[src/rtl/booth2_pp1_decoder_if.sv]
// Handshake bundle for the first-row Booth-2 partial-product decoder.
// Master drives the Booth code and operands, slave returns the product.
interface booth2_pp1_decoder_if #(
  parameter int A_W = 16
);
  logic           in_valid;
  logic [1:0]     code_2bit;
  logic [A_W-1:0] A;
  logic [A_W:0]   inversed_A;
  logic [A_W+1:0] pp_out;
  logic           out_valid;

  modport master (
    output in_valid,
    output code_2bit,
    output A,
    output inversed_A,
    input  pp_out,
    input  out_valid
  );

  modport slave (
    input  in_valid,
    input  code_2bit,
    input  A,
    input  inversed_A,
    output pp_out,
    output out_valid
  );
endinterface

[src/rtl/booth2_pp1_decoder.sv]
// Radix-4 Booth decoder for the least-significant partial product.
// Selects 0/+A/-2A/-A and registers the word with its sign inverted.
module booth2_pp1_decoder #(
  parameter int A_W = 16
) (
  input  logic                 clk,
  input  logic                 rst,
  booth2_pp1_decoder_if.slave  bus
);

  localparam int PW = A_W + 2;
  localparam logic [PW-1:0] ENC_ZERO =
    {1'b1, {(PW-1){1'b0}}};

  logic          sel_pos;
  logic          sel_neg2;
  logic          sel_neg;
  logic [PW-1:0] p;
  logic [PW-1:0] enc;
  logic [PW-1:0] pp_q;
  logic          vld_q;

  // Implicit B[-1]=0 leaves only three non-zero codes.
  always_comb begin
    sel_pos  = bus.in_valid &&
               (bus.code_2bit == 2'b01);
    sel_neg2 = bus.in_valid &&
               (bus.code_2bit == 2'b10);
    sel_neg  = bus.in_valid &&
               (bus.code_2bit == 2'b11);
  end

  always_comb begin
    p = '0;
    unique case (1'b1)
      sel_pos:
        p = {{2{bus.A[A_W-1]}}, bus.A};
      sel_neg2:
        p = {bus.inversed_A, 1'b0};
      sel_neg:
        p = {bus.inversed_A[A_W],
             bus.inversed_A};
      default:
        p = '0;
    endcase
  end

  assign enc = {~p[PW-1], p[PW-2:0]};

  always_ff @(posedge clk) begin
    if (rst) begin
      pp_q  <= ENC_ZERO;
      vld_q <= 1'b0;
    end else begin
      vld_q <= bus.in_valid;
      if (bus.in_valid)
        pp_q <= enc;
    end
  end

  assign bus.pp_out    = pp_q;
  assign bus.out_valid = vld_q;

endmodule

[src/flat_wrapper.sv]
// flat-port wrapper written by rule: the top's interface ports become plain ports
module booth2_pp1_decoder_flat 
#(
  parameter int A_W = 16
)
  (clk, rst, bus_in_valid, bus_code_2bit, bus_A, bus_inversed_A, bus_pp_out, bus_out_valid);
  booth2_pp1_decoder_if #(.A_W(A_W)) bus_i ();
  input  logic clk;
  input  logic rst;
  input wire logic [$bits(bus_i.in_valid)-1:0] bus_in_valid;
  input wire logic [$bits(bus_i.code_2bit)-1:0] bus_code_2bit;
  input wire logic [$bits(bus_i.A)-1:0] bus_A;
  input wire logic [$bits(bus_i.inversed_A)-1:0] bus_inversed_A;
  output wire logic [$bits(bus_i.pp_out)-1:0] bus_pp_out;
  output wire logic [$bits(bus_i.out_valid)-1:0] bus_out_valid;
  assign bus_i.in_valid = bus_in_valid;
  assign bus_i.code_2bit = bus_code_2bit;
  assign bus_i.A = bus_A;
  assign bus_i.inversed_A = bus_inversed_A;
  assign bus_pp_out = bus_i.pp_out;
  assign bus_out_valid = bus_i.out_valid;
  booth2_pp1_decoder #(.A_W(A_W)) u_core (.clk(clk), .rst(rst), .bus(bus_i));
endmodule
[config.mk]
export PLATFORM = asap7
export DESIGN_NAME = booth2_pp1_decoder_flat
export DESIGN_NICKNAME = d
export VERILOG_FILES = /design/src/rtl/booth2_pp1_decoder_if.sv /design/src/rtl/booth2_pp1_decoder.sv /design/src/flat_wrapper.sv
export SDC_FILE = /design/constraint.sdc
export NUM_CORES = 1
export LEC_CHECK = 0
export ABC_AREA = 0
export BUFFER_PORTS_ARGS = -buffer_cell BUFx2_ASAP7_75t_R
export CORE_ASPECT_RATIO = 1.4
export CORE_UTILIZATION = 49
export CORNER = TC
export CTS_CLUSTER_SIZE = 40
export DETAILED_ROUTE_END_ITERATION = 8
export PLACE_DENSITY = 0.81
export SLEW_MARGIN = 20
export SYNTH_ARGS = -nofsm -noshare
export SYNTH_HDL_FRONTEND = slang
export SYNTH_SLANG_ARGS = --single-unit
[constraint.sdc]
# times in ps, capacitances in fF
create_clock -name clk -period 200 [get_ports clk]
set_input_delay 30 -clock clk [delete_from_list [all_inputs] [get_ports clk]]
set_output_delay 30 -clock clk [all_outputs]
set_load 2 [all_outputs]
* After elaboration in Yosys (flattened, before gate mapping)
Cells that the tools add are included.
Word-level totals: bits in registers 19, input bits 38
Cells by class: bitwise logic cells 1, mux-type cells 1, equal/unequal tests 3, reductions and logical operators 3
Operator list (number):
- $pmux 18 s3 | 1
- $eq 2x2->1 const B | 2
- $logic_and 1x1->1 | 3
- $eq 2x1->1 const B | 1
- $not 1->1 | 1

* Depth between registers and ports, before layout
Gate-level depths: netlist of the first run.
depth in word-level cells 4, depth in mapped cells 5, mapped depth without buffers 3

* Worst setup path before layout of the first run
Ideal clock, no wire load.
kind input to register, from input port bus_code_2bit[1], to register u_core.pp_q[5] (netlist: u_core.bus.pp_out[5]), path buffers 3, setup slack 44.3 ps, stages on the path 5, setup time 20.1 ps, arrival time 135.6 ps, required time 179.9 ps, path through BUFx6f BUFx12f NAND2x2 BUFx3 OA211x2
On the way: word-level cells in the longest chain between the ends 3
RTL lines:
- start: declaration | RTL line flat_wrapper.sv:11 | input wire logic [$bits(bus_i.code_2bit)-1:0] bus_code_2bit;
- $eq 2x2->1 (tied with other cells) | RTL line booth2_pp1_decoder.sv:30 | (bus.code_2bit == 2'b11);
- $logic_and 1x1->1, on equally long branches | RTL line booth2_pp1_decoder.sv:29, booth2_pp1_decoder.sv:25, booth2_pp1_decoder.sv:27
- $pmux 18 s3 * | RTL line booth2_pp1_decoder.sv:35 | unique case (1'b1)
- end signal: assignment | RTL line booth2_pp1_decoder.sv:57 | pp_q <= enc;
- end: declaration | RTL line booth2_pp1_decoder.sv:20 | logic [PW-1:0] pp_q;
Every way passes the cells marked *; elsewhere a longest branch is shown, timed or not. A chain may end at the register's enable or synchronous reset.

* Worst setup path after layout of the first run
from register u_core.pp_q[17] (netlist: u_core.bus.pp_out[17]), to output port bus_pp_out[17]
RTL lines:
- end: declaration | RTL line flat_wrapper.sv:14 | output wire logic [$bits(bus_i.pp_out)-1:0] bus_pp_out;
No word-level cell between the ends.

==> flow_summary.ini, run 1 <==
[outcome]
status = complete, no violations

[timing]
fin_tns_setup_ps = 0
rsz0062_at_grt = false
timing.max_slew.rel_slack_pct = 76.54
finClkSkew_ps = 0
timing_worst_slew_pin_value_ps = 75.07
timing.final.hold_violations = 0
post-route-period-util_pct = 85.80
clock.fmax_mhz = 5828
drv_slew = 0
finalWorstSetupSlack_ps = 28.41
setup_viol = 0
final_period_minus_worst_setup_slack_ps = 171.6

[detailed_routing]
drc = 0
drt_iter0_drc = 13
detail_route.wl_per_cell_um = 1.452
detail_route.vias_per_cell = 5.776
detail_route.wirelength_um = 382
route.antenna.remaining_nets = 0
firstDrtPassIters = 2
vias = 1519

[hold_path]
holdCritPathClass = in -> reg
hold_start = rst

[floorplan]
fp.coreArea_um2 = 35.25
boundaryPins = 57
die_height_um = 9.111
die-area_um2 = 64.50
rows = 26
start_util_pct = 50.21
chipWidth_um = 7.079

[layout]
num-nets-final = 250
n_antenna_cell = 0
instances_no_fill = 263
flow.area_growth_from_synthesis_pct = 29.65
post_route_cells_drive_above_1_share_pct = 63.03
fillerInstances = 214

[grt]
grt.total_usage_pct = 7.314
grt_max_degree = 20
grt_pass1_vias = 1544
wire_length_of_the_first_global_routing_pass_um = 599
global_route.overflow_total = 0

[synth]
synth_cell_type_count = 19
synth_area_leader_cell = DFFHQNx1
syn_avg_cell_area_um2 = 0.1127
cell_count_after_synthesis = 157
most_area_consuming_cells_after_synthesis = DFFHQNx1 (31%), AO21x1 (15%), OA211x2 (11%), OA21x2 (9.2%), AND2x2 (8.9%)
yosys_warnings = 1
netlist.area_leader.share_pct = 31.30
yosysSeqAreaShare_pct = 31.30
synth.cell_area_um2 = 17.70
synth_fp_nets = 195
synth_seq_cells = 19

[critical_path]
critical_path_start = u_core.bus.pp_out[17]$_SDFFE_PP1P_
worst-endpoint-arrival_ps = 142
r2r_start = u_core.bus.pp_out[3]$_SDFFE_PP0P_
timing.critical_path.fanout_max = 2
critPathLaunchType = register
timing.reg2reg.setup_slack_ps = 73
endpoint_kind = output pin
worstSetupPathType = reg -> out
critPathRequiredTime_ps = 170

[clock_network]
numCtsBuffers = 3
ctsRootBufferMaster = BUFx2
clk_transition_reported_paths_ps = 34
clock_sinks = 19
cts_hold_buf = 0
clk_latency_ps = 46
tritoncts_clock_tree = built
postCtsResizedCells = 0
cts.repair_timing.setup_buffer_count = 0
cts_htree_levels = 1
clock_tree.buffer_depth = 2

[job]
drv_cap = 0

[power]
worst_ir_drop_vdd_mv = 5.349
post-layout-total-power_uw = 268.3
power_density_over_the_cells_mw_per_mm2 = 11690
leakage_nw = 19.29

[place]
port_buffers = 56
place_congestion = 0.4950
dp_slack_ps = 22.62
placed_cell_count = 259
post-dp-hpwl_um = 309
where the power goes:
group / internal [mW] / leakage, nW / switching, mW
registers: 0.121 / 4.30 / 0.00236
clock network: 0.0205 / 0.273 / 0.0355
logic: 0.0509 / 14.7 / 0.0384
cell families (layout without fill, tap and decap cells):
family	count (synthesis)	after routing	share of synthesized area, %
AOI/OAI and AO/OA	65	65	36.41
and+or+nand+nor	39	39	20.02
buffers and inverters	34	88	12.27
DFF	19	19	31.30
synthesized netlist by cell type:
library cell / number
OR2x2: 14
NOR2x1: 1
AND2x2: 18
AO32x1: 1
OA21x2: 16
AND3x1: 1
BUFx12f: 1
BUFx2: 4
AO21x1: 31
BUFx6f: 1
BUFx3: 5
INVx1: 21
NAND2x1: 2
INVx2: 2
NAND2x2: 1
DFFHQNx1: 19
OR3x1: 1
OA211x2: 17
NAND3x1: 1
path summary, 6_finish.rpt:
path / endpoint / cells past startpoint
worst min register to register: u_core.bus.pp_out[0]$_SDFFE_PP0P_ / 2
worst max register to register: u_core.bus.pp_out[3]$_SDFFE_PP0P_ / 3
worst max-delay path: bus_pp_out[17] / 2
worst min-delay path: u_core.bus.pp_out[17]$_SDFFE_PP1P_ / 2
sequential cells by signal, summed over array words and instances, names as in the netlist:
name,count
u_core.bus.pp_out,18
u_core.bus.out_valid,1
worst max-delay path, cell delays in order (launching register included):
cell and delay, ps:
DFFHQNx1 62, INVx1 12, BUFx2 21
layout make-up:
| type | count | area, um2 | share of cell area [%] |
|---|---|---|---|
| well taps | 52 | 1.516 | 6.607 |
| clock buffers | 4 | 0.2916 | 1.271 |
| multi-input cells | 104 | 9.987 | 43.52 |
| flip-flops and latches | 19 | 5.540 | 24.14 |
| inverters | 23 | 1.035 | 4.511 |
| repair buffers | 61 | 4.578 | 19.95 |
metrics by stage:
step / utilization (%) / cell area (um2) / hold slack (ps)
floorplan: - / 17.70 / 43.97
global placement: 64.27 / 22.66 / 62.52
detailed placement: 64.27 / 22.66 / 63.44
CTS: 65.10 / 22.95 / 8.851
global route: 65.10 / 22.95 / 7.258
finish: 65.10 / 22.95 / 9.024
cell usage in the layout (no fill, tap or decap), drive strengths merged:
cell type,instances
AND2,18
OA21,16
OR3,1
AO21,31
NOR2,1
INV,23
NAND2,3
NAND3,1
OR2,14
DFFHQN,19
OA211,17
BUF,65
AND3,1
AO32,1
routing by layer:
metal  vias to the layer above  track usage (%)  routed length [um]
M2                         759            12.46                 119
M3                          94            15.65                 192
M4                          35            3.428                  36
M7                           -                0                   0
M6                           0                0                   0
M1                         631                -                   -
M5                           0            4.030                  33
(Power assumes the default switching activity.)
==> inputs of run 2 (changes only) <==
--- a/config.mk
+++ b/config.mk
@@ -8,6 +8,7 @@
 export ABC_AREA = 0
 export BUFFER_PORTS_ARGS = -buffer_cell BUFx2_ASAP7_75t_R
 export CORE_ASPECT_RATIO = 1.4
+export CORE_MARGIN = 2
 export CORE_UTILIZATION = 49
 export CORNER = TC
 export CTS_CLUSTER_SIZE = 40
==> run 2 against run 1 <==
Against the previous run:
- cell area stayed put
- clock skew is the same
- global-route usage shrank 1.7 points
- register-to-register slack barely moved
- non-clock buffer count did not move
- fmax is 0.92% higher
- first-iteration DRC count increased to 2.9 times the previous value
- die area up 56%
- count of clock-buffer cells in the layout did not move
- utilization grew 2.6 points
- via count up 0.72%
- power shrank 0.16%
==> flow_summary.ini, run 2 (synthesized netlist as in run 1, its figures left out) <==
[timing]
finalWorstSetupSlack_ps = 29.98
clock.fmax_mhz = 5882
timing.max_slew.rel_slack_pct = 76.21
timing_worst_slew_pin_value_ps = 76.13
drv_slew = 0
setup_viol = 0
post-route-period-util_pct = 85.01
timing.final.hold_violations = 0
final_period_minus_worst_setup_slack_ps = 170.0
rsz0062_at_grt = false
finClkSkew_ps = 0
fin_tns_setup_ps = 0

[critical_path]
critPathLaunchType = register
worst-endpoint-arrival_ps = 140
timing.reg2reg.setup_slack_ps = 73
endpoint_kind = output pin
timing.critical_path.fanout_max = 2
timing.rr.end = u_core.bus.pp_out[14]$_SDFFE_PP0P_
critical_path_start = u_core.bus.pp_out[17]$_SDFFE_PP1P_
worstSetupPathType = reg -> out
r2r_start = u_core.bus.pp_out[14]$_SDFFE_PP0P_
r2r.worst_path.cells = 3
setup.worst_path.end = bus_pp_out[17]
critPathRequiredTime_ps = 170

[layout]
post_route_cells_drive_above_1_share_pct = 63.03
sequential_cell_area_um2 = 5.540
multi_input_combinational_cell_area_um2 = 9.987
flow.area_growth_from_synthesis_pct = 29.65
final_common_cell = BUFx2
num-nets-final = 250
finished_cell_area_um2 = 22.95
final_cell_mix = BUFx2 (60), AO21x1 (31), INVx1 (21)
n_antenna_cell = 0
largest_reg_flops = 18
fillerInstances = 219

[outcome]
status = complete, no violations

[detailed_routing]
route.antenna.remaining_nets = 0
detail_route.wl_per_cell_um = 1.762
drt_iter0_drc = 38
wirelength_m2_um = 143
vias = 1530
routed_length_on_m4_um = 71
drc = 0
top_layer_used = M5
m3_wirelength_from_detailed_routing_um = 207
firstDrtPassIters = 4
detail_route.vias_per_cell = 5.862
detail_route.wirelength_um = 460

[clock_network]
clk_latency_ps = 45
cts_hold_buf = 0
clk_transition_reported_paths_ps = 33
cts_htree_levels = 1
tritoncts_clock_tree = built
numCtsBuffers = 3
postCtsResizedCells = 0
ctsRootBufferMaster = BUFx2
clock_sinks = 19
clock_tree.buffer_depth = 2
cts.repair_timing.setup_buffer_count = 0

[grt]
grt_pass1_vias = 1577
global_route.overflow_total = 0
grt.total_usage_pct = 5.640
grt_max_degree = 20
wire_length_of_the_first_global_routing_pass_um = 727

[power]
leakage_nw = 19.40
power_frac_clock_pct = 20.4
power_density_over_the_cells_mw_per_mm2 = 11670
post-layout-total-power_uw = 267.8
cell_internal_pwr_uw = 192.3
share_seq_of_total_power_pct = 45.9
worst_ir_drop_vdd_mv = 4.801
total_switching_power_uw = 75.46
logic_gate_share_of_total_power_pct = 33.7
netSwitchingFraction_pct = 28.18

[floorplan]
fp.coreArea_um2 = 33.90
boundaryPins = 57
start_util_pct = 52.22
chipWidth_um = 9.079
rows = 25
die_height_um = 11.11
die-area_um2 = 100.9

[job]
drv_cap = 0

[place]
placed_cell_area_um2 = 22.66
port_buffers = 56
post-dp-hpwl_um = 373.7
place_congestion = 0.5088
dp_slack_ps = 19.98

[hold_path]
holdCritPathClass = in -> reg
hold_start = rst
==> run 2: cell count changes in the layout (fill, tap and decap cells not counted) <==
| cell | delta |
|---|---|
| BUFx3 | -1 |
| BUFx6f | +1 |
==> run 2: worst max-delay path, cell delays in order (launching register included) <==
cell and delay [ps]:
DFFHQNx1 61, INVx1 12, BUFx2 21
==> run 2: stage by stage <==
stage,hold WS [ps],instances,utilization (%)
after global routing,7.418,261,67.70
after CTS,8.637,261,67.70
after detailed placement,63.03,257,66.84
after floorplan,43.97,157,-
after global placement,62.58,257,66.84
final,9.343,261,67.70
==> run 2: per-layer routing <==
layer  track usage [%]  up-vias
M1                   -      631
M2               10.30      750
M3               10.80      118
M4               3.636       31
M5               2.935        0
M6                   0        0
M7                   0        -
==> run 2: power by group through the flow <==
stage / clock network (mW) / registers, mW / logic (mW)
after detailed placement: 0 / 0.128 / 0.0908
final: 0.0545 / 0.123 / 0.0903
after CTS: 0.0551 / 0.123 / 0.0911
after floorplan: 0 / 0.127 / 0.0642
after global placement: 0 / 0.128 / 0.0897
after global routing: 0.0579 / 0.123 / 0.0950
==> run 2: cell type report <==
cell class                 instances  share of cell area [%]
clock buffer                       4                   1.271
multi-input combinational        104                   43.52
sequential                        19                   24.14
tap                               50                   6.353
inverter                          23                   4.511
timing repair buffer              61                   20.20
==> run 2: worst min-delay path by stage <==
| stage | cells past startpoint | endpoint |
|---|---|---|
| global route | 2 | u_core.bus.pp_out[17]$_SDFFE_PP1P_ |
| finish | 2 | u_core.bus.pp_out[17]$_SDFFE_PP1P_ |
| detailed placement | 2 | u_core.bus.pp_out[17]$_SDFFE_PP1P_ |
| CTS | 2 | u_core.bus.pp_out[17]$_SDFFE_PP1P_ |
| global placement | 2 | u_core.bus.pp_out[17]$_SDFFE_PP1P_ |
| floorplan | 1 | u_core.bus.pp_out[17]$_SDFFE_PP1P_ |
==> inputs of run 3 (changes only) <==
--- a/config.mk
+++ b/config.mk
@@ -14,6 +14,7 @@
 export CTS_CLUSTER_SIZE = 40
 export DETAILED_ROUTE_END_ITERATION = 8
 export PLACE_DENSITY = 0.81
+export REMOVE_ABC_BUFFERS = 1
 export SLEW_MARGIN = 20
 export SYNTH_ARGS = -nofsm -noshare
 export SYNTH_HDL_FRONTEND = slang
==> run 3 against run 2 <==
Against the previous run:
- register-to-register slack worse by 2 ps
- cell area shrank 0.44%
- clock skew unchanged
- fmax fell by 1.4%
- utilization down 0.30 points
- count of clock-buffer cells in the layout did not move
- die area unchanged
- non-clock buffer count decreased by 2
- critical path type unchanged
==> flow_summary.ini, run 3 (synthesized netlist as in run 1, its figures left out) <==
[outcome]
status = complete, no violations

[floorplan]
die-area_um2 = 100.9
die_height_um = 11.11
fp.coreArea_um2 = 33.90
rows = 25
boundaryPins = 57
start_util_pct = 52.22
chipWidth_um = 9.079

[grt]
grt_max_degree = 20
grt.total_usage_pct = 5.409
global_route.overflow_total = 0
grt_pass1_vias = 1560
wire_length_of_the_first_global_routing_pass_um = 686

[hold_path]
holdCritPathClass = in -> reg
hold_start = rst
min_delay_path_depth = 2

[timing]
rsz0062_at_grt = false
drv_slew = 0
fin_tns_setup_ps = 0
finClkSkew_ps = 0
post-route-period-util_pct = 86.23
timing_worst_slew_pin_value_ps = 108.7
setup_viol = 0
clock.fmax_mhz = 5799
finalWorstSetupSlack_ps = 27.55
timing.max_slew.rel_slack_pct = 66.05
timing.final.hold_violations = 0
final_period_minus_worst_setup_slack_ps = 172.5

[clock_network]
cts_htree_levels = 1
clock_tree.buffer_depth = 2
clock_sinks = 19
numCtsBuffers = 3
ctsRootBufferMaster = BUFx2
clk_transition_reported_paths_ps = 35
postCtsResizedCells = 0
cts_hold_buf = 0
cts.repair_timing.setup_buffer_count = 0
tritoncts_clock_tree = built
clk_latency_ps = 46

[critical_path]
timing.critical_path.fanout_max = 2
critPathRequiredTime_ps = 170
endpoint_kind = output pin
critical-path-slowest-cell = DFFHQNx1
r2r.worst_path.cells = 3
r2r_start = u_core.bus.pp_out[6]$_SDFFE_PP0P_
critical_path_start = u_core.bus.pp_out[17]$_SDFFE_PP1P_
critical-path-max-stage-delay_ps = 62
worstSetupPathType = reg -> out
critPathLaunchType = register
cp_cell_sequence = INVx1 > BUFx2
worst-endpoint-arrival_ps = 142

[power]
power_density_over_the_cells_mw_per_mm2 = 12460
share_seq_of_total_power_pct = 43.2
worst_ir_drop_vdd_mv = 5.253
cell_internal_pwr_uw = 207.2
logic_gate_share_of_total_power_pct = 31.1
post-layout-total-power_uw = 284.6
total_switching_power_uw = 77.40
netSwitchingFraction_pct = 27.19
leakage_nw = 19.33
power_frac_clock_pct = 25.7

[detailed_routing]
vias = 1499
drc = 0
route.antenna.remaining_nets = 0
detail_route.wirelength_um = 436
firstDrtPassIters = 2
detail_route.wl_per_cell_um = 1.683
detail_route.vias_per_cell = 5.788
drt_iter0_drc = 55

[job]
drv_cap = 0

[place]
dp_slack_ps = 22.80
post-dp-hpwl_um = 366
port_buffers = 56
place_congestion = 0.5036

[layout]
post_route_cells_drive_above_1_share_pct = 62.68
fillerInstances = 214
largest_reg_flops = 18
num-nets-final = 248
flow.area_growth_from_synthesis_pct = 29.08
final_common_cell = BUFx2
n_antenna_cell = 0
final_cell_mix = BUFx2 (59), AO21x1 (31), INVx1 (21)
==> run 3: path summary, 6_finish.rpt <==
path	end	slack, ps
setup / recovery	bus_pp_out[17]	28
hold / removal	u_core.bus.pp_out[17]$_SDFFE_PP1P_	8
setup reg to reg	u_core.bus.pp_out[6]$_SDFFE_PP0P_	71
hold reg to reg	u_core.bus.pp_out[0]$_SDFFE_PP0P_	67
==> run 3: final cells by class <==
| class | instances | area, um2 | area share, % |
|---|---|---|---|
| Clock buffer | 4 | 0.4228 | 1.851 |
| Inverter | 23 | 1.035 | 4.531 |
| Multi-Input combinational cell | 104 | 9.987 | 43.71 |
| Sequential cell | 19 | 5.540 | 24.25 |
| Tap cell | 50 | 1.458 | 6.382 |
| Timing Repair Buffer | 59 | 4.403 | 19.27 |
==> run 3: critical path, delay by kind of cell (launching register included) <==
| kind | cells | cell delay (ps) |
|---|---|---|
| DFF | 1 | 62 |
| buffers and inverters | 2 | 34 |
==> run 3: per-stage QoR <==
stage / cells / instance area, um2 / util [%] / hold slack [ps]
4_1_cts: 259 / 22.85 / 67.40 / 8.351
3_5_place_dp: 255 / 22.42 / 66.15 / 63.17
3_3_place_gp: 255 / 22.42 / 66.15 / 62.86
2_1_floorplan: 146 / 16.56 / - / 37.06
6_report: 259 / 22.85 / 67.40 / 7.624
5_1_grt: 259 / 22.85 / 67.40 / 5.270
==> run 3: per-layer routing <==
layer	GRT usage (%)	vias up	wire [um]
M1	-	627	-
M2	8.882	751	142
M3	10.89	87	205
M4	1.922	34	32
M5	4.704	0	56
M6	0	0	0
M7	0	-	0
==> run 3: power groups by stage <==
stage | sequential (mW) | clock, mW | combinational (mW)
final | 0.123 | 0.0732 | 0.0885
after global routing | 0.123 | 0.0762 | 0.0932
after CTS | 0.123 | 0.0728 | 0.0893
after detailed placement | 0.128 | 0 | 0.0890
after global placement | 0.128 | 0 | 0.0880
after floorplan | 0.127 | 0 | 0.0540
